This design was run with a modified .lib file in place of the original IHP SG13G2 PDK's. Gate delays, capacitances and power were changed (see the excerpt below), so these are not the results of the original IHP SG13G2. The PDK's .lef, .gds and wire RC files are unchanged.

### src/rtl/cic_pkg.sv
// cic_pkg: shared types and helpers for the multi-channel CIC decimator.
//   acc_w_f    - accumulator width N*R_LOG2+2 (holds the full R^N gain plus sign)
//   shift_f    - right shift that brings the comb result down to OUT_W
//   pdm_map    - PDM bit to +1/-1
//   sat_narrow - clamp a wide signed value into an out_w-bit signed range
//   sat_hit    - flags when sat_narrow would clip
//   seq_state_t - comb sequencer states
package cic_pkg;

  typedef enum logic {
    IDLE = 1'b0,
    RUN  = 1'b1
  } seq_state_t;

  function automatic int acc_w_f(input int n, input int r_log2);
    return n * r_log2 + 2;
  endfunction

  function automatic int shift_f(input int n, input int r_log2, input int out_w);
    return n * r_log2 + 1 - out_w;
  endfunction

  // Bit 1 -> +1, bit 0 -> -1; callers truncate to their accumulator width.
  function automatic logic signed [63:0] pdm_map(input logic b);
    return b ? 64'sd1 : -64'sd1;
  endfunction

  function automatic logic signed [63:0] sat_narrow(input logic signed [63:0] x,
                                                    input int out_w);
    logic signed [63:0] hi;
    logic signed [63:0] lo;
    hi = (64'sd1 <<< (out_w - 1)) - 64'sd1;
    lo = -(64'sd1 <<< (out_w - 1));
    if (x > hi) return hi;
    if (x < lo) return lo;
    return x;
  endfunction

  function automatic logic sat_hit(input logic signed [63:0] x, input int out_w);
    logic signed [63:0] hi;
    logic signed [63:0] lo;
    hi = (64'sd1 <<< (out_w - 1)) - 64'sd1;
    lo = -(64'sd1 <<< (out_w - 1));
    return (x > hi) || (x < lo);
  endfunction

endpackage

### src/rtl/cic_int_bank.sv
// cic_int_bank: CH x N array of wrapping integrators running at the PDM rate.
//   clk, rst  - system clock, synchronous active-high reset
//   pdm_en    - sample strobe; integrators only move when high
//   pdm_in    - one PDM bit per channel
//   int_last  - registered last-stage integrator value of each channel
module cic_int_bank
  import cic_pkg::*;
#(
  parameter int CH    = 4,
  parameter int N     = 3,
  parameter int ACC_W = 20
) (
  input  logic                      clk,
  input  logic                      rst,
  input  logic                      pdm_en,
  input  logic [CH-1:0]             pdm_in,
  output logic [CH-1:0][ACC_W-1:0]  int_last
);

  logic [ACC_W-1:0] integ [CH][N];

  // NOTE: the integrator array is a register bank, not a RAM, so it is cleared
  // explicitly on reset; a stale sum would corrupt every later output.
  always_ff @(posedge clk) begin
    if (rst) begin
      for (int c = 0; c < CH; c++)
        for (int j = 0; j < N; j++)
          integ[c][j] <= '0;
    end else if (pdm_en) begin
      // NOTE: non-blocking assignments make stage j add stage j-1's value from
      // before this edge, which is exactly the registered cascade we want.
      for (int c = 0; c < CH; c++) begin
        integ[c][0] <= integ[c][0] + ACC_W'(pdm_map(pdm_in[c]));
        for (int j = 1; j < N; j++)
          integ[c][j] <= integ[c][j] + integ[c][j-1];
      end
    end
  end

  for (genvar c = 0; c < CH; c++) begin : g_last
    assign int_last[c] = integ[c][N-1];
  end

endmodule

### src/rtl/cic_decim_mc.sv
// cic_decim_mc: multi-channel N-stage CIC decimator (R = 2^R_LOG2) with a
// single time-multiplexed comb datapath.
//   clk, rst    - system clock, synchronous active-high reset
//   pdm_en      - sample strobe qualifying pdm_in
//   pdm_in      - one PDM bit per channel
//   gain_shift  - (only with CIC_GAIN_EN) left shift applied before scaling,
//                 sampled at capture and held for the burst
//   out_valid   - one-cycle qualifier per output sample
//   out_chan    - channel index of out_data
//   out_data    - signed PCM sample
//   out_sat     - sample was clipped
// Optional feature macro: CIC_GAIN_EN.
module cic_decim_mc
  import cic_pkg::*;
#(
  parameter int  CH     = 4,
  parameter int  N      = 3,
  parameter int  R_LOG2 = 6,
  parameter int  OUT_W  = 16,
  localparam int CHAN_W = (CH > 1) ? $clog2(CH) : 1
) (
  input  logic                     clk,
  input  logic                     rst,
  input  logic                     pdm_en,
  input  logic [CH-1:0]            pdm_in,
`ifdef CIC_GAIN_EN
  input  logic [2:0]               gain_shift,
`endif
  output logic                     out_valid,
  output logic [CHAN_W-1:0]        out_chan,
  output logic signed [OUT_W-1:0]  out_data,
  output logic                     out_sat
);

  localparam int ACC_W = acc_w_f(N, R_LOG2);
  localparam int SHIFT = shift_f(N, R_LOG2, OUT_W);
  localparam int WIDE  = ACC_W + 7;

  logic [CH-1:0][ACC_W-1:0] int_last;
  logic [R_LOG2-1:0]        dec_cnt;
  logic                     cap_pend;   // edge E just accepted the R-th sample
  logic [ACC_W-1:0]         cap_bank [CH];
  logic [ACC_W-1:0]         comb_dly [CH][N];
  seq_state_t               state_q, state_d;
  logic [CHAN_W-1:0]        k_q, k_d;
  logic [2:0]               gain_q;

  logic [ACC_W-1:0]         c_tap [N+1];
  logic signed [WIDE-1:0]   wide_val;
  logic signed [WIDE-1:0]   scaled;
  logic signed [63:0]       scaled64;
  logic [OUT_W-1:0]         data_d;
  logic                     sat_d;

  cic_int_bank #(
    .CH    (CH),
    .N     (N),
    .ACC_W (ACC_W)
  ) u_int_bank (
    .clk      (clk),
    .rst      (rst),
    .pdm_en   (pdm_en),
    .pdm_in   (pdm_in),
    .int_last (int_last)
  );

`ifdef CIC_GAIN_EN
  always_ff @(posedge clk) begin
    if (rst)           gain_q <= '0;
    else if (cap_pend) gain_q <= gain_shift;
  end
`else
  assign gain_q = 3'd0;
`endif

  // Comb chain for the channel currently selected by the sequencer (M = 1).
  always_comb begin
    c_tap[0] = cap_bank[k_q];
    for (int j = 0; j < N; j++)
      c_tap[j+1] = c_tap[j] - comb_dly[k_q][j];
  end

  // Gain, scale and clamp. The widened value keeps every bit the left shift
  // produces so the clamp sees the true magnitude.
  always_comb begin
    wide_val = WIDE'(signed'(c_tap[N])) <<< gain_q;
    scaled   = wide_val >>> SHIFT;
    scaled64 = 64'(scaled);
    data_d   = OUT_W'(sat_narrow(scaled64, OUT_W));
    sat_d    = sat_hit(scaled64, OUT_W);
  end

  // NOTE: next-state signals take their hold value first, so no path through
  // the case leaves them unassigned and no latch is inferred.
  always_comb begin
    state_d = state_q;
    k_d     = k_q;
    unique case (state_q)
      IDLE: begin
        if (cap_pend) begin
          state_d = RUN;
          k_d     = '0;
        end
      end
      RUN: begin
        if (k_q == CHAN_W'(CH - 1)) begin
          state_d = IDLE;
          k_d     = '0;
        end else begin
          k_d = k_q + 1'b1;
        end
      end
      default: state_d = IDLE;
    endcase
  end

  always_ff @(posedge clk) begin
    if (rst) begin
      state_q <= IDLE;
      k_q     <= '0;
    end else begin
      state_q <= state_d;
      k_q     <= k_d;
    end
  end

  always_ff @(posedge clk) begin
    if (rst) begin
      dec_cnt   <= '0;
      cap_pend  <= 1'b0;
      out_valid <= 1'b0;
      out_chan  <= '0;
      out_data  <= '0;
      out_sat   <= 1'b0;
      for (int c = 0; c < CH; c++) begin
        cap_bank[c] <= '0;
        for (int j = 0; j < N; j++)
          comb_dly[c][j] <= '0;
      end
    end else begin
      if (pdm_en) dec_cnt <= dec_cnt + 1'b1;
      cap_pend <= pdm_en && (dec_cnt == '1);

      // The capture bank decouples the still-running integrators from the
      // comb burst that follows.
      if (cap_pend) begin
        for (int c = 0; c < CH; c++)
          cap_bank[c] <= int_last[c];
      end

      out_valid <= 1'b0;
      if (state_q == RUN) begin
        for (int j = 0; j < N; j++)
          comb_dly[k_q][j] <= c_tap[j];
        out_valid <= 1'b1;
        out_chan  <= k_q;
        out_data  <= data_d;
        out_sat   <= sat_d;
      end
    end
  end

endmodule

### config.mk
export PLATFORM = ihp-sg13g2
export DESIGN_NAME = cic_decim_mc
export DESIGN_NICKNAME = d
export VERILOG_FILES = /design/src/rtl/cic_pkg.sv /design/src/rtl/cic_int_bank.sv /design/src/rtl/cic_decim_mc.sv
export SDC_FILE = /design/constraint.sdc
export NUM_CORES = 1
export LEC_CHECK = 0
export ABC_AREA = 1
export BUFFER_PORTS_ARGS = -buffer_cell sg13g2_buf_2
export CAP_MARGIN = 5
export CORE_ASPECT_RATIO = 0.9
export CORE_MARGIN = 35
export CORE_UTILIZATION = 49
export DETAILED_ROUTE_END_ITERATION = 12
export LIB_FILES = /design/modified/sg13g2_stdcell_typ_1p20V_25C.lib
export PLACE_DENSITY_LB_ADDON = 0.25
export SLEW_MARGIN = 40
export SYNTH_ARGS = -nofsm -noshare
export SYNTH_HDL_FRONTEND = slang
export SYNTH_SLANG_ARGS = --single-unit
### constraint.sdc
create_clock -name clk -period 3.6 [get_ports clk]
set_clock_uncertainty 0.1 [all_clocks]
set_input_delay 0.72 -clock clk [delete_from_list [all_inputs] [get_ports clk]]
set_output_delay 0.72 -clock clk [all_outputs]
set_load 0.01 [all_outputs]
### ihp-sg13g2_excerpts/config.mk
# From ihp-sg13g2/config.mk (excerpt)
# A value set with ?= is a default, which the design's own settings replace.
export DONT_USE_CELLS += \
sg13g2_lgcp_1 \
sg13g2_sighold \
sg13g2_slgcp_1 \
sg13g2_dfrbp_2
export MIN_ROUTING_LAYER    ?= Metal2
export MAX_ROUTING_LAYER    ?= Metal5
### ihp-sg13g2_excerpts/tech.lef
# From ihp-sg13g2/lef/sg13g2_tech.lef (excerpt)
LAYER Metal2
  TYPE ROUTING ;
  DIRECTION VERTICAL ;
  PITCH 0.48 ;
  WIDTH 0.20 ;
END Metal2
LAYER Metal3
  TYPE ROUTING ;
  DIRECTION HORIZONTAL ;
  PITCH 0.42 ;
  WIDTH 0.20 ;
END Metal3
LAYER Metal4
  TYPE ROUTING ;
  DIRECTION VERTICAL ;
  PITCH 0.48 ;
  WIDTH 0.20 ;
END Metal4
LAYER Metal5
  TYPE ROUTING ;
  DIRECTION HORIZONTAL ;
  PITCH 0.42 ;
  WIDTH 0.20 ;
END Metal5
# From ihp-sg13g2/lef/sg13g2_stdcell.lef (excerpt)
SITE CoreSite
  CLASS CORE ;
  SIZE 0.48 BY 3.78 ;
END CoreSite
### ihp-sg13g2_excerpts/setRC.tcl
# From ihp-sg13g2/setRC.tcl (excerpt)
# Resistance in kohm and capacitance in pF, per um of wire. Final timing uses extracted values instead.
set_layer_rc -layer Metal2 -resistance 2.53519E-03 -capacitance 1.69121E-04
set_layer_rc -layer Metal3 -resistance 1.54329E-03 -capacitance 1.82832E-04
set_layer_rc -layer Metal4 -resistance 6.31424E-04 -capacitance 1.66454E-04
set_layer_rc -layer Metal5 -resistance 6.84051E-04 -capacitance 8.57431E-05
set_wire_rc -signal -resistance 2.07259E-03 -capacitance 1.73072E-04
set_wire_rc -clock -resistance 2.48603E-03 -capacitance 1.44812E-04
### ihp-sg13g2_excerpts/modified/cells.lib
/* Modified .lib (not the original IHP SG13G2 values) */
/* Excerpt of the modified library that the flow read. It holds, for a selection of cell families,
   the type with the most total area after synthesis of the first run. It also covers part of the
   worst setup path after synthesis of the first run. Some of that path's arcs have their delay
   table, with only the index points near the path's slews and loads. Where several tables fit an
   arc's edges, the slowest sets its delay; tables that set no delay on this path are left out. The
   other tables are samples, cut to their first index points. Other cells, attributes and tables are
   omitted. */
/* /design/modified/sg13g2_stdcell_typ_1p20V_25C.lib (modified) */
library (sg13g2_stdcell_typ_1p20V_25C) {
  delay_model : table_lookup;
  capacitive_load_unit (1,pf);
  leakage_power_unit : "1pW";
  time_unit : "1ns";
  voltage_unit : "1V";
  nom_voltage : 1.2;
  power_lut_template (POWER_7x7ds1) {
    variable_1 : input_transition_time;
    variable_2 : total_output_net_capacitance;
  }
  lu_table_template (TIMING_DELAY_7x7ds1) {
    variable_1 : input_net_transition;
    variable_2 : total_output_net_capacitance;
  }
  power_lut_template (passive_POWER_7x1ds1) {
    variable_1 : input_transition_time;
  }
  cell (sg13g2_a21oi_1) {
    area : 9.072;
    cell_leakage_power : 117.911;
    pin (Y) {
      direction : "output";
      function : "!((A1*A2)+B1)";
    }
    pin (A1) {
      direction : "input";
      capacitance : 0.00268239;
    }
    pin (A2) {
      direction : "input";
      capacitance : 0.00271405;
    }
    pin (B1) {
      direction : "input";
      capacitance : 0.00256168;
    }
  }
  cell (sg13g2_a21oi_2) {
    area : 14.5152;
    pin (Y) {
      direction : "output";
      function : "!((A1*A2)+B1)";
      timing () {
        related_pin : "A1";
        timing_sense : negative_unate;
        timing_type : combinational;
        cell_fall (TIMING_DELAY_7x7ds1) {
          index_1 ("0.0966, 0.174");
          index_2 ("0.001, 0.0468");
          values ( \
            "0.0923997, 0.254707", \
            "0.116965, 0.308109" \
          );
        }
      }
    }
    pin (A1) {
      direction : "input";
      capacitance : 0.00517361;
    }
    pin (A2) {
      direction : "input";
      capacitance : 0.00541145;
    }
    pin (B1) {
      direction : "input";
      capacitance : 0.0050197;
    }
  }
  cell (sg13g2_and2_1) {
    area : 9.072;
    cell_leakage_power : 221.552;
    pin (X) {
      direction : "output";
      function : "(A*B)";
      timing () {
        related_pin : "A";
        timing_sense : positive_unate;
        timing_type : combinational;
        cell_rise (TIMING_DELAY_7x7ds1) {
          index_1 ("0.0186, 0.0966, 0.174");
          index_2 ("0.001, 0.0234, 0.039");
          values ( \
            "0.0861867, 0.175607, 0.232421", \
            "0.128033, 0.218719, 0.275434", \
            "0.155494, 0.247254, 0.304262" \
          );
        }
      }
    }
    pin (A) {
      direction : "input";
      capacitance : 0.00193235;
    }
    pin (B) {
      direction : "input";
      capacitance : 0.00192745;
    }
  }
  cell (sg13g2_buf_1) {
    area : 7.2576;
    cell_leakage_power : 111.42;
    pin (X) {
      direction : "output";
      function : "A";
    }
    pin (A) {
      direction : "input";
      capacitance : 0.00194652;
    }
  }
  cell (sg13g2_buf_2) {
    area : 9.072;
    pin (X) {
      direction : "output";
      function : "A";
      timing () {
        related_pin : "A";
        timing_sense : positive_unate;
        timing_type : combinational;
        cell_fall (TIMING_DELAY_7x7ds1) {
          index_1 ("0.0186, 0.0966");
          index_2 ("0.001, 0.0468, 0.078");
          values ( \
            "0.0531115, 0.106634, 0.137204", \
            "0.084676, 0.13933, 0.169974" \
          );
        }
      }
    }
    pin (A) {
      direction : "input";
      capacitance : 0.00225256;
    }
  }
  cell (sg13g2_dfrbpq_1) {
    area : 48.9888;
    cell_leakage_power : 658.566;
    pin (Q) {
      direction : "output";
      function : "IQ";
      timing () {
        related_pin : "CLK";
        timing_sense : non_unate;
        timing_type : rising_edge;
        cell_rise (TIMING_DELAY_7x7ds1) {
          index_1 ("0.0186, 0.0966, 0.174");
          index_2 ("0.001, 0.0234, 0.039");
          values ( \
            "0.131302, 0.186107, 0.222492", \
            "0.162862, 0.21815, 0.254633", \
            "0.184424, 0.23961, 0.276084" \
          );
        }
      }
    }
    pin (CLK) {
      direction : "input";
      capacitance : 0.00224344;
      internal_power () {
        rise_power (passive_POWER_7x1ds1) {
          index_1 ("0.0186, 0.0966, 0.174");
          values ( \
            "0.00596527, 0.00575667, 0.00577093" \
          );
        }
      }
    }
    pin (D) {
      direction : "input";
      capacitance : 0.00114989;
    }
    pin (RESET_B) {
      direction : "input";
      capacitance : 0.00412019;
    }
    ff (IQ,IQN) {
      clear : "RESET_B'";
      clocked_on : "CLK";
      next_state : "D";
    }
  }
  cell (sg13g2_inv_1) {
    area : 5.4432;
    cell_leakage_power : 61.7431;
    pin (Y) {
      direction : "output";
      function : "!(A)";
      timing () {
        related_pin : "A";
        timing_sense : negative_unate;
        timing_type : combinational;
        cell_rise (TIMING_DELAY_7x7ds1) {
          index_1 ("0.0186, 0.0966");
          index_2 ("0.001, 0.0234, 0.039");
          values ( \
            "0.0285849, 0.118007, 0.17811", \
            "0.0553684, 0.177057, 0.239555" \
          );
        }
      }
    }
    pin (A) {
      direction : "input";
      capacitance : 0.00240866;
    }
  }
  cell (sg13g2_nand2_1) {
    area : 7.2576;
    cell_leakage_power : 86.1203;
    pin (Y) {
      direction : "output";
      function : "!(A*B)";
    }
    pin (A) {
      direction : "input";
      capacitance : 0.00227988;
    }
    pin (B) {
      direction : "input";
      capacitance : 0.00235271;
    }
  }
  cell (sg13g2_nand2_2) {
    area : 10.8864;
    pin (Y) {
      direction : "output";
      function : "!(A*B)";
      timing () {
        related_pin : "A";
        timing_sense : negative_unate;
        timing_type : combinational;
        cell_rise (TIMING_DELAY_7x7ds1) {
          index_1 ("0.0186, 0.0966, 0.174");
          index_2 ("0.001, 0.0468, 0.078");
          values ( \
            "0.0271916, 0.115302, 0.172988", \
            "0.0518326, 0.172038, 0.231726", \
            "0.0637387, 0.216741, 0.283493" \
          );
        }
      }
    }
    pin (A) {
      direction : "input";
      capacitance : 0.00441738;
    }
    pin (B) {
      direction : "input";
      capacitance : 0.00451337;
    }
  }
  cell (sg13g2_nor2_1) {
    area : 7.2576;
    cell_leakage_power : 76.2896;
    pin (Y) {
      direction : "output";
      function : "!(A+B)";
      timing () {
        related_pin : "B";
        timing_sense : negative_unate;
        timing_type : combinational;
        cell_fall (TIMING_DELAY_7x7ds1) {
          index_1 ("0.0186, 0.0966, 0.174, 0.3294");
          index_2 ("0.001, 0.0234");
          values ( \
            "0.0241326, 0.0811147", \
            "0.0475162, 0.131759", \
            "0.059998, 0.169573", \
            "0.0757561, 0.226115" \
          );
        }
      }
      internal_power () {
        related_pin : "B";
        rise_power (POWER_7x7ds1) {
          index_1 ("0.0186, 0.0966");
          index_2 ("0.001, 0.0234");
          values ( \
            "0.00210409, 0.00249764", \
            "0.00202551, 0.00225905" \
          );
        }
      }
    }
    pin (A) {
      direction : "input";
      capacitance : 0.00316231;
    }
    pin (B) {
      direction : "input";
      capacitance : 0.00303582;
    }
  }
  cell (sg13g2_o21ai_1) {
    area : 9.072;
    cell_leakage_power : 120.308;
    pin (Y) {
      direction : "output";
      function : "!((A1+A2)*B1)";
      timing () {
        related_pin : "A2";
        timing_sense : negative_unate;
        timing_type : combinational;
        cell_fall (TIMING_DELAY_7x7ds1) {
          index_1 ("0.0966, 0.174");
          index_2 ("0.001, 0.0234, 0.039");
          values ( \
            "0.078207, 0.210926, 0.292196", \
            "0.0940891, 0.247065, 0.332187" \
          );
        }
      }
      internal_power () {
        related_pin : "B1";
        rise_power (POWER_7x7ds1) {
          index_1 ("0.0186, 0.0966, 0.174");
          index_2 ("0.001, 0.0234");
          values ( \
            "0.00127734, 0.0016647", \
            "0.00116167, 0.00148667", \
            "0.0012735, 0.00137757" \
          );
        }
      }
    }
    pin (A1) {
      direction : "input";
      capacitance : 0.00252866;
    }
    pin (A2) {
      direction : "input";
      capacitance : 0.00250545;
    }
    pin (B1) {
      direction : "input";
      capacitance : 0.00240722;
    }
  }
  cell (sg13g2_or2_2) {
    area : 10.8864;
    cell_leakage_power : 201.743;
    pin (X) {
      direction : "output";
      function : "(A+B)";
      timing () {
        related_pin : "A";
        timing_sense : positive_unate;
        timing_type : combinational;
        cell_rise (TIMING_DELAY_7x7ds1) {
          index_1 ("0.0186, 0.0966");
          index_2 ("0.001, 0.0468, 0.078");
          values ( \
            "0.0758982, 0.157533, 0.207299", \
            "0.123259, 0.20577, 0.255516" \
          );
        }
      }
    }
    pin (A) {
      direction : "input";
      capacitance : 0.00262802;
    }
    pin (B) {
      direction : "input";
      capacitance : 0.00244348;
    }
  }
  cell (sg13g2_tiehi) {
    area : 7.2576;
    cell_leakage_power : 84.7765;
    pin (L_HI) {
      direction : "output";
      function : "1";
    }
  }
  cell (sg13g2_xnor2_1) {
    area : 14.5152;
    cell_leakage_power : 280.464;
    pin (Y) {
      direction : "output";
      function : "!(A^B)";
      timing () {
        related_pin : "B";
        timing_sense : positive_unate;
        timing_type : combinational;
        when : "A";
        cell_fall (TIMING_DELAY_7x7ds1) {
          index_1 ("0.0186, 0.0966");
          index_2 ("0.001, 0.0234, 0.039");
          values ( \
            "0.0633071, 0.143607, 0.199595", \
            "0.091483, 0.173906, 0.230087" \
          );
        }
      }
    }
    pin (A) {
      direction : "input";
      capacitance : 0.00500339;
    }
    pin (B) {
      direction : "input";
      capacitance : 0.0045286;
    }
  }
}
The following results are with the modified .lib, not the original.
======== The excerpt's cells in the synthesized netlist of the first run ========
cells by type
  cell type                      count  area of all instances (µm²)
  dfrbpq_1                       592    29001.4
  o21ai_1                        786    7130.6
  nor2_1                         665    4826.3
  nand2_1                        659    4782.8
  xnor2_1                        185    2685.3
  inv_1                          492    2678.1
  a21oi_1                        215    1950.5
  buf_1                          187    1357.2
  a21oi_2                        55     798.3
  nand2_2                        41     446.3
  and2_1                         28     254.0
  buf_2                          19     172.4
  or2_2                          3      32.7
  tiehi                          1      7.3
  types not in the excerpt (25)  686    8736.1
  total                          4614   64859.2

======== Slew, load and delay along the worst setup path after synthesis of the first run ========
OpenSTA, ideal clock, no wires.
start of the path
  kind .................................... input port to flip-flop
  arrival at the input port ............... 0.7200 ns
arcs
  cell type      pins     transitions   slew at the input (ns)  fanout  load capacitance (pF)  arc delay (ns)  arrival at the output (ns)
  buf_4          A to X   fall to fall  0.0000                  4       0.0135                 0.0541          0.7741
  xnor2_1        B to Y   fall to fall  0.0216                  2       0.0061                 0.0827          0.8567
  nand2_2        A to Y   fall to rise  0.0513                  2       0.0049                 0.0462          0.9030
  o21ai_1        B1 to Y  rise to fall  0.0360                  3       0.0072                 0.0780          0.9810
  o21ai_1        A2 to Y  fall to rise  0.0810                  2       0.0097                 0.1814          1.1623
  a21oi_2        A1 to Y  rise to fall  0.1705                  3       0.0075                 0.1428          1.3051
  a21oi_1        A1 to Y  fall to rise  0.0968                  2       0.0097                 0.1832          1.4883
  a21oi_2        A1 to Y  rise to fall  0.1595                  3       0.0075                 0.1387          1.6270
  a21oi_1        A1 to Y  fall to rise  0.0941                  2       0.0077                 0.1638          1.7908
  nor2_1         B to Y   rise to fall  0.1365                  1       0.0057                 0.0742          1.8650
  nor2_2         B to Y   fall to rise  0.0513                  3       0.0082                 0.0699          1.9349
  nor2b_1        A to Y   rise to fall  0.0629                  2       0.0070                 0.0566          1.9915
  (+3 left out)  -        -             -                       -       -                      -               -
  o21ai_1        A2 to Y  fall to rise  0.0580                  2       0.0054                 0.1314          2.4373
  nor2_1         B to Y   rise to fall  0.1183                  2       0.0042                 0.0642          2.5014
  a21oi_1        B1 to Y  fall to rise  0.0432                  2       0.0097                 0.1530          2.6545
  a21oi_2        A1 to Y  rise to fall  0.1598                  3       0.0075                 0.1388          2.7933
  a21oi_1        A1 to Y  fall to rise  0.0942                  2       0.0085                 0.1717          2.9650
  nor2b_2        A to Y   rise to fall  0.1474                  2       0.0066                 0.0640          3.0290
  a21oi_2        B1 to Y  fall to rise  0.0444                  4       0.0109                 0.1147          3.1437
  o21ai_1        A2 to Y  rise to fall  0.1098                  1       0.0022                 0.0883          3.2320
  buf_2          A to X   fall to fall  0.0492                  4       0.0095                 0.0755          3.3075
  o21ai_1        A1 to Y  fall to rise  0.0253                  2       0.0046                 0.1180          3.4255
  a21oi_1        A1 to Y  rise to fall  0.1108                  1       0.0032                 0.1199          3.5454
  nor3_1         B to Y   fall to rise  0.0798                  1       0.0011                 0.1016          3.6470
end of the path
  arrival time ............................ 3.6470 ns
  data required time ...................... 3.3900 ns
  setup slack ............................. -0.2570 ns

The following results are with the modified .lib, not the original.
==> qor.csv, run 1 <==
metric,value,unit
p_seq_share,42.3,%
worstSkewPairLatency,280,ps
drv_fanout,1,
dieHeight,415,µm
max_stage_delay,240,ps
fin_crit,4400,ps
total_power,12.1,mW
layout-drive-gt1-share,12.6,%
vias,34123,
critPathMaxFanout,6,
synth_ff_type,dfrbpq_1,
yosys_warnings,1,
max_slew_margin,77.5,%
htreeDepth,4,
port_buffers,26,
fin_crit_sh,122,%
tap-cell-count,0,
cts_buffers,91,
synth_common_cells,"o21ai_1, nor2_1, nand2_1, dfrbpq_1, inv_1",
tightest_slew,564,ps
syn2layout_area_growth,25.0,%
worst_setup_path_start_kind,register,
crit_path_end_kind,register,
coreArea,0.130,mm²
pin_count,27,
worstSetupPathType,reg2reg,
routedWlPerCell,21.7,µm
yosysTopAreaCellShare,44.7,%
rrSetupSlack,-800,ps
internal_power,9.35,mW
grt_pass1_wl,212000,µm
hold-path-endpoint,comb_dly[0][37]$_SDFFCE_PN0P_,
dpl.hpwl,98500,µm
drc,0,
switching_share,22.7,%
r2r_cells,45,
rsz0062_at_grt,true,
maxCapViolations,0,
synth_cell_type_count,39,
yosysTopAreaCell,dfrbpq_1,
die-area,0.188,mm²
cts_hold_buffers,0,
syn_avg_cell_area,14.1,µm²
clock_sinks,592,
slowest_stage,dfrbpq_2,
fill_cells,6867,
cts_tree,done,
finalHoldViolCount,0,
power.switching,2.74,mW
syn_inst,4614,
routed_wl,137000,µm
r2r-end,out_data[0]$_SDFFE_PP0P_,
yosysMostFrequentCell,o21ai_1,
place.gp.congestion,0.461,
n_antenna_cell,0,
seq_area_frac_synth,44.7,%
clkPwrFrac,47.1,%
p_comb_share,10.6,%
final_nets,6296,
synth_area,0.0649,mm²
finalSetupTns,-15290,ps
min-delay-start,comb_dly[0][37]$_SDFFCE_PN0P_,
fmaxAchievable,228,MHz
via_per_inst,5.42,
num_rows,90,
clock_path_buffers,3,
antenna_found_initial,1,
status,finished with violations,
drtIter0Drc,1816,
grt_max_degree,17,
arrival,4480,ps
hold_ws,169,ps
clk_pin_slew,20,ps
min_path_type,reg2reg,
violations,"fanout limit, setup timing",
grt_usage,9.13,%
synthTopCellsByArea,"dfrbpq_1, o21ai_1, nor2_1, nand2_1, xnor2_1",
fp.dieW,454,µm
power_density,149,mW/mm²
holdPathStages,2,
cp_data_required_time,3680,ps
overflow,0,
ir_drop,5660,µV
finalSetupViolCount,29,
crit_top_cell,nor2_2,
ys_ff_latch,592,
antenna_left,0,
grt_pass1_vias,33458,
finalMaxSlewViolations,0,
cts_root_buffer,buf_16,
initial_core_util,49.8,%
setup_ws,-795,ps
first_pass_iters,5,
leakage,4760,nW
worst max-delay path by stage:
stage	endpoint	slack [ps]
final	out_data[0]$_SDFFE_PP0P_	-800
after floorplan	u_int_bank.integ[2][59]$_SDFFCE_PN0P_	-80
after detailed placement	out_data[1]$_SDFFE_PP0P_	-620
after CTS	out_data[0]$_SDFFE_PP0P_	-410
after global placement	out_data[1]$_SDFFE_PP0P_	-500
after global routing	out_data[7]$_SDFFE_PP0P_	-1050
power groups by stage:
stage	registers [mW]	clock network (mW)	logic, mW
2_1_floorplan	5.10	0	0.894
3_3_place_gp	5.15	0	1.09
3_5_place_dp	5.15	0	1.14
4_1_cts	5.12	5.74	1.21
5_1_grt	5.14	5.97	1.46
6_report	5.12	5.70	1.28
timing repair:
item | 4_1_cts | 5_1_grt
resized for setup | 94 | 205
setup buffers | 312 | 192
pin swaps | 61 | 215
endpoints found under the setup margin | 32 | 87
registers in the layout (all words and copies together), names as in the netlist, named ones only:
register          cells
cap_pend              1
out_data             16
out_sat               1
dec_cnt               6
state_q               1
comb_dly            240
u_int_bank.integ    240
k_q                   2
out_chan              2
out_valid             1
cap_bank             80
layout make-up:
class	instances	area, µm²	area share [%]
multi-input cells	3201	30300	37.4
flip-flops and latches	592	29000	35.8
repair buffers	1266	9840	12.1
clock buffers	97	4400	5.43
tie cells	592	4300	5.30
inverters	545	3180	3.92
worst max-delay path, delay by kind of cell, from the launching register on:
kind | cells | cell delay (ps)
xor+xnor | 5 | 580
buf+inv | 9 | 730
flops | 1 | 240
simple gates | 31 | 2660
cells in the final DEF (no fill, tap or decap), types with 86 or more instances in the layout:
cell,instances
a21o_1,97
buf_1,1097
nand2_1,620
o21ai_1,786
buf_2,147
nor2_2,154
a21oi_2,86
xnor2_1,185
dfrbpq_1,581
tiehi,592
nor2_1,575
a21oi_1,184
inv_1,487
buf_16,99
routing by layer:
layer	wire length [µm]	vias up	GRT usage [%]	share of wire [%]
Metal1	-	17969	-	-
Metal2	70400	15058	22.0	52
Metal3	58700	1080	14.8	43
Metal4	7550	16	0.461	5.5
Metal5	69	-	0	0.050
through the flow:
step | instance area [µm²] | worst slack (ps) | instances | util (%)
floorplan | 69300 | -81.5 | 5205 | -
global placement | 72200 | -503 | 5776 | 55.4
detailed placement | 72200 | -623 | 5776 | 55.4
CTS | 79400 | -406 | 6182 | 60.9
global route | 81100 | -1050 | 6293 | 62.2
finish | 81100 | -795 | 6293 | 62.2
logic make-up (layout without fill, tap and decap cells):
kind of cell / after synthesis / after routing / share of synthesized area, %
simple gates: 1747 / 1747 / 21.6
compound gates: 1212 / 1212 / 18.2
buf+inv: 820 / 1908 / 10.1
flops: 592 / 592 / 44.7
xor+xnor: 242 / 242 / 5.42
other cells: 1 / 592 / 0.0112
No activity file was read; power rests on OpenSTA's default activity.
==> run 2, diff against run 1 <==
- CORE_UTILIZATION: 49 -> 44
The following results are with the modified .lib, not the original.
==> qor.csv, run 2 (synthesis gave the netlist of run 1 again) <==
metric,value,unit,change
status,finished with violations,,unchanged
violations,"fanout limit, setup timing",,unchanged
num_rows,95,,was 90
fmaxAchievable,226,MHz,was 228 MHz
use_metal4,0.273,%,was 0.461%
clock_sinks,592,,unchanged
cts_buffers,91,,unchanged
routedWlPerCell,21.7,µm,about the same
metal2_length,74000,µm,was 70400 µm
internal_power,9.36,mW,was 9.35 mW
antenna_found_initial,1,,unchanged
grt_max_degree,17,,unchanged
critPathTopFamily,simple AND/OR/NAND/NOR gates,,unchanged
clkPwrFrac,47.2,%,was 47.1%
antenna_left,0,,unchanged
overflow,0,,unchanged
grt_busiest_layer,Metal2,,unchanged
finalMaxSlewViolations,0,,unchanged
first_pass_iters,5,,unchanged
power_density,148,mW/mm²,was 149 mW/mm²
coreArea,0.145,mm²,was 0.130 mm²
initial_core_util,44.6,%,was 49.8%
grt_pass1_wl,213000,µm,was 212000 µm
arrival,4500,ps,was 4480 ps
metal3WireLength,59600,µm,was 58700 µm
p_seq_share,42.2,%,was 42.3%
worst_setup_path_start_kind,register,,unchanged
dp_cells,5778,,was 5776
ir_drop,4130,µV,was 5660 µV
worstSetupPathType,reg2reg,,unchanged
syn2layout_area_growth,26.2,%,was 25.0%
most-common-layout-cells,"buf_1, o21ai_1, nand2_1",,unchanged
grt_pass1_vias,33413,,was 33458
metal2_usage,20.2,%,was 22.0%
final_util,56.3,%,was 62.2%
max_slew_margin,75.6,%,was 77.5%
seqCellArea,0.0290,mm²,about the same
metal3_usage,13.6,%,was 14.8%
crit_top_cell,buf_1,,was nor2_2
port_buffers,26,,unchanged
worstSkewPairLatency,280,ps,about the same
place.gp.congestion,0.467,,was 0.461
critPathMaxFanout,7,,was 6
cts_tree,done,,unchanged
final_nets,6396,,was 6296
finalHoldViolCount,0,,unchanged
top_regs,"comb_dly: 240 flops, u_int_bank.integ: 240 flops, cap_bank: 80 flops",,unchanged
htreeDepth,4,,unchanged
final_common_cell,buf_1,,unchanged
dpl.hpwl,99700,µm,was 98500 µm
tap-cell-count,0,,unchanged
crit_path_end_kind,register,,unchanged
dieHeight,434,µm,was 415 µm
power.switching,2.76,mW,was 2.74 mW
rsz0062_at_grt,true,,unchanged
via_per_inst,5.31,,was 5.42
n_antenna_cell,0,,unchanged
drv_fanout,1,,unchanged
critPathBufInv,19,,was 9
drc,0,,unchanged
die-area,0.206,mm²,was 0.188 mm²
fp.dieW,475,µm,was 454 µm
slowest_stage,dfrbpq_2,,unchanged
layout.cells.non_filler,6393,,was 6293
clk_pin_slew,20,ps,about the same
switching_share,22.7,%,about the same
vias,33921,,was 34123
dpl_cell_area,0.0723,mm²,was 0.0722 mm²
pin_count,27,,unchanged
layout-drive-gt1-share,12.3,%,was 12.6%
fin_crit,4420,ps,was 4400 ps
maxCapViolations,0,,unchanged
fin_crit_sh,123,%,was 122%
leakage,6040,nW,was 4760 nW
multi_input_area,0.0303,mm²,about the same
drtIter0Drc,1577,,was 1816
min_path_type,reg2reg,,unchanged
cts_hold_buffers,0,,unchanged
clock_path_buffers,3,,unchanged
tightest_slew,611,ps,was 564 ps
fill_cells,8135,,was 6867
routed_wl,139000,µm,was 137000 µm
place_worst_setup_slack,-780,ps,was -623 ps
cts_root_buffer,buf_16,,unchanged
p_comb_share,10.6,%,about the same
design_area,0.0819,mm²,was 0.0811 mm²
setup_ws,-820,ps,was -795 ps
finalSetupViolCount,29,,unchanged
max_stage_delay,230,ps,was 240 ps
grt_usage,8.39,%,was 9.13%
cp_data_required_time,3680,ps,about the same
wl_metal4,5240,µm,was 7550 µm
[run 2: layout make-up]
class,instances,area share [%]
Sequential cell,592,35.5
Timing Repair Buffer,1366,13.1
Tie cell,592,5.25
Multi-Input combinational cell,3201,37.0
Inverter,545,3.90
Clock buffer,97,5.37
[run 2: tightest hold or removal path: stages, from the launching register on]
cell      delay [ps]
dfrbpq_1         140
nand2_1           50
o21ai_1           50
[run 2: metal layers]
| layer | vias to the layer above | part of all wire, % |
|---|---|---|
| Metal3 | 782 | 43 |
| Metal5 | - | 0.051 |
| Metal4 | 10 | 3.8 |
| Metal2 | 14967 | 53 |
| Metal1 | 18162 | - |
[run 2: timing repair]
item | CTS | global route
setup endpoints to repair | 34 | 93
setup buffers | 384 | 284
pin swaps | 75 | 241
gates resized for setup | 87 | 218
[run 2: worst paths after layout]
kind,start,endpoint,slack [ps],cells past startpoint
setup / recovery,register,out_data[11]$_SDFFE_PP0P_,-820,53
hold / removal,comb_dly[2][35]$_SDFFCE_PN0P_,comb_dly[2][35]$_SDFFCE_PN0P_,170,2
setup reg to reg,register,out_data[11]$_SDFFE_PP0P_,-820,53
hold reg to reg,comb_dly[2][35]$_SDFFCE_PN0P_,comb_dly[2][35]$_SDFFCE_PN0P_,170,2
[run 2: power by group through the flow]
stage	sequential [mW]	combinational [mW]	clock, mW
3_5_place_dp	5.15	1.14	0
3_3_place_gp	5.15	1.10	0
6_report	5.12	1.28	5.72
5_1_grt	5.14	1.47	6.01
4_1_cts	5.12	1.20	5.76
2_1_floorplan	5.10	0.894	0
[run 2: per-stage QoR]
| step | hold WS [ps] | TNS [ps] | power [mW] |
|---|---|---|---|
| detailed placement | 164 | -17630 | 6.29 |
| finish | 167 | -13900 | 12.1 |
| floorplan | 148 | -1180 | 5.99 |
| global route | 179 | -27310 | 12.6 |
| global placement | 159 | -14590 | 6.25 |
| CTS | 169 | -11670 | 12.1 |
==> run 3, diff against run 2 <==
- CORE_UTILIZATION: 44 -> 50
- PLACE_DENSITY: not set -> 0.77
- PLACE_DENSITY_LB_ADDON: 0.25 -> not set
The following results are with the modified .lib, not the original.
==> qor.csv, run 3 (synthesis gave the netlist of run 1 again) <==
metric,value,unit,change
setup_ws,-902,ps,was -820 ps
crit_path_end_kind,register,,unchanged
die-area,0.185,mm²,was 0.206 mm²
grt_pass1_vias,33069,,was 33413
cp_data_required_time,3680,ps,about the same
dpl_cell_area,0.0723,mm²,about the same
critPathMaxFanout,7,,unchanged
min-delay-start,comb_dly[2][15]$_SDFFCE_PN0P_,,was comb_dly[2][35]$_SDFFCE_PN0P_
port_buffers,26,,unchanged
finalMaxSlewViolations,0,,unchanged
r2r-end,out_data[6]$_SDFFE_PP0P_,,was out_data[11]$_SDFFE_PP0P_
switching_share,22.8,%,was 22.7%
tightest_slew,741,ps,was 611 ps
clock_path_buffers,3,,unchanged
initial_core_util,50.8,%,was 44.6%
fin_crit,4500,ps,was 4420 ps
clock_sinks,592,,unchanged
num_rows,89,,was 95
p_seq_share,42.2,%,about the same
tap-cell-count,0,,unchanged
via_per_inst,5.53,,was 5.31
fin_crit_sh,125,%,was 123%
final_common_cell,buf_1,,unchanged
n_antenna_cell,0,,unchanged
power_density,150,mW/mm²,was 148 mW/mm²
cts_buffers,91,,unchanged
ir_drop,10200,µV,was 4130 µV
dpl.hpwl,99900,µm,was 99700 µm
routedWlPerCell,22.3,µm,was 21.7 µm
fill_cells,6481,,was 8135
status,finished with violations,,unchanged
design_area,0.0807,mm²,was 0.0819 mm²
worst_setup_path_start_kind,register,,unchanged
grt_busiest_layer,Metal2,,unchanged
dieHeight,412,µm,was 434 µm
use_metal4,0.403,%,was 0.273%
most-common-layout-cells,"buf_1, o21ai_1, nand2_1",,unchanged
cts_root_buffer,buf_16,,unchanged
max_slew_margin,70.5,%,was 75.6%
worstSetupPathType,reg2reg,,unchanged
finalSetupViolCount,41,,was 29
place.gp.congestion,0.485,,was 0.467
arrival,4580,ps,was 4500 ps
rrSetupSlack,-900,ps,was -820 ps
hold-path-endpoint,comb_dly[2][15]$_SDFFCE_PN0P_,,was comb_dly[2][35]$_SDFFCE_PN0P_
metal3_usage,14.3,%,was 13.6%
drv_fanout,1,,unchanged
top_regs,"comb_dly: 240 flops, u_int_bank.integ: 240 flops, cap_bank: 80 flops",,unchanged
antenna_found_initial,0,,was 1
max_stage_delay,230,ps,about the same
rsz0062_at_grt,true,,unchanged
fmaxAchievable,222,MHz,was 226 MHz
holdPathStages,2,,unchanged
grt_pass1_wl,211000,µm,was 213000 µm
slowest_stage,dfrbpq_2,,unchanged
grt_usage,9.13,%,was 8.39%
leakage,4590,nW,was 6040 nW
maxCapViolations,0,,unchanged
internal_power,9.36,mW,about the same
drc,0,,unchanged
worstSkewPairLatency,280,ps,about the same
min_path_type,reg2reg,,unchanged
layout-drive-gt1-share,12.5,%,was 12.3%
syn2layout_area_growth,24.5,%,was 26.2%
routed_wl,139000,µm,about the same
clkPwrFrac,47.0,%,was 47.2%
crit_top_cell,nor3_2,,was buf_1
htreeDepth,4,,unchanged
antenna_left,0,,unchanged
cts_tree,done,,unchanged
final_nets,6257,,was 6396
first_pass_iters,5,,unchanged
pin_count,27,,unchanged
clk_pin_slew,20,ps,about the same
r2r_cells,42,,was 53
vias,34573,,was 33921
overflow,0,,unchanged
metal2_usage,22.6,%,was 20.2%
grt_max_degree,17,,unchanged
finalHoldViolCount,0,,unchanged
p_comb_share,10.8,%,was 10.6%
drtIter0Drc,2061,,was 1577
fp.dieW,450,µm,was 475 µm
hold_ws,167,ps,about the same
coreArea,0.128,mm²,was 0.145 mm²
power.switching,2.77,mW,was 2.76 mW
violations,"fanout limit, setup timing",,unchanged
[run 3: per-layer routing]
metal | vias to the layer above | wire (µm)
Metal1 | 17863 | -
Metal2 | 15471 | 73300
Metal3 | 1233 | 58000
Metal4 | 6 | 7900
Metal5 | - | 57
[run 3: what timing repair did]
item / CTS / global route
hold buffers: 0 / 0
setup buffers: 179 / 245
pin swaps: 69 / 267
resized for setup: 67 / 236
setup endpoints to repair: 38 / 87
[run 3: worst max-delay path by stage]
stage	start	to	cells after the start
final	register	out_data[6]$_SDFFE_PP0P_	42
after global routing	register	out_data[6]$_SDFFE_PP0P_	47
after CTS	register	out_data[0]$_SDFFE_PP0P_	49
after detailed placement	register	out_data[6]$_SDFFE_PP0P_	43
after global placement	register	out_data[0]$_SDFFE_PP0P_	44
after floorplan	pdm_in[2]	u_int_bank.integ[2][59]$_SDFFCE_PN0P_	28
[run 3: metrics by stage]
step	utilization [%]	setup WS, ps	TNS [ps]	power [mW]	cells
after floorplan	-	-81.5	-1180	5.99	5205
after global placement	56.7	-425	-8870	6.22	5784
after detailed placement	56.7	-675	-15480	6.29	5784
after CTS	61.4	-513	-9920	12.0	6060
after global routing	63.3	-1150	-35020	12.6	6254
final	63.3	-902	-17550	12.1	6254
[run 3: final cells by class]
class	instances	area, µm²	area share [%]
clock buffer	97	4400	5.45
sequential	592	29000	36.0
inverter	545	3190	3.95
timing repair buffer	1227	9500	11.8
multi-input combinational	3201	30300	37.6
tie	592	4300	5.32
[run 3: power by group through the flow]
| stage | sequential [mW] | clock [mW] | combinational (mW) |
|---|---|---|---|
| floorplan | 5.10 | 0 | 0.894 |
| global placement | 5.14 | 0 | 1.08 |
| detailed placement | 5.15 | 0 | 1.14 |
| CTS | 5.12 | 5.70 | 1.20 |
| global route | 5.14 | 5.94 | 1.48 |
| finish | 5.12 | 5.70 | 1.31 |
[run 3: worst max-delay path, delay by kind of cell (launching register included)]
family,cells,cell delay (ps)
AOI/OAI and AO/OA,3,350
and+or+nand+nor,23,2020
xor gates and xnor gates,5,710
DFF,1,230
buffers and inverters,11,1010
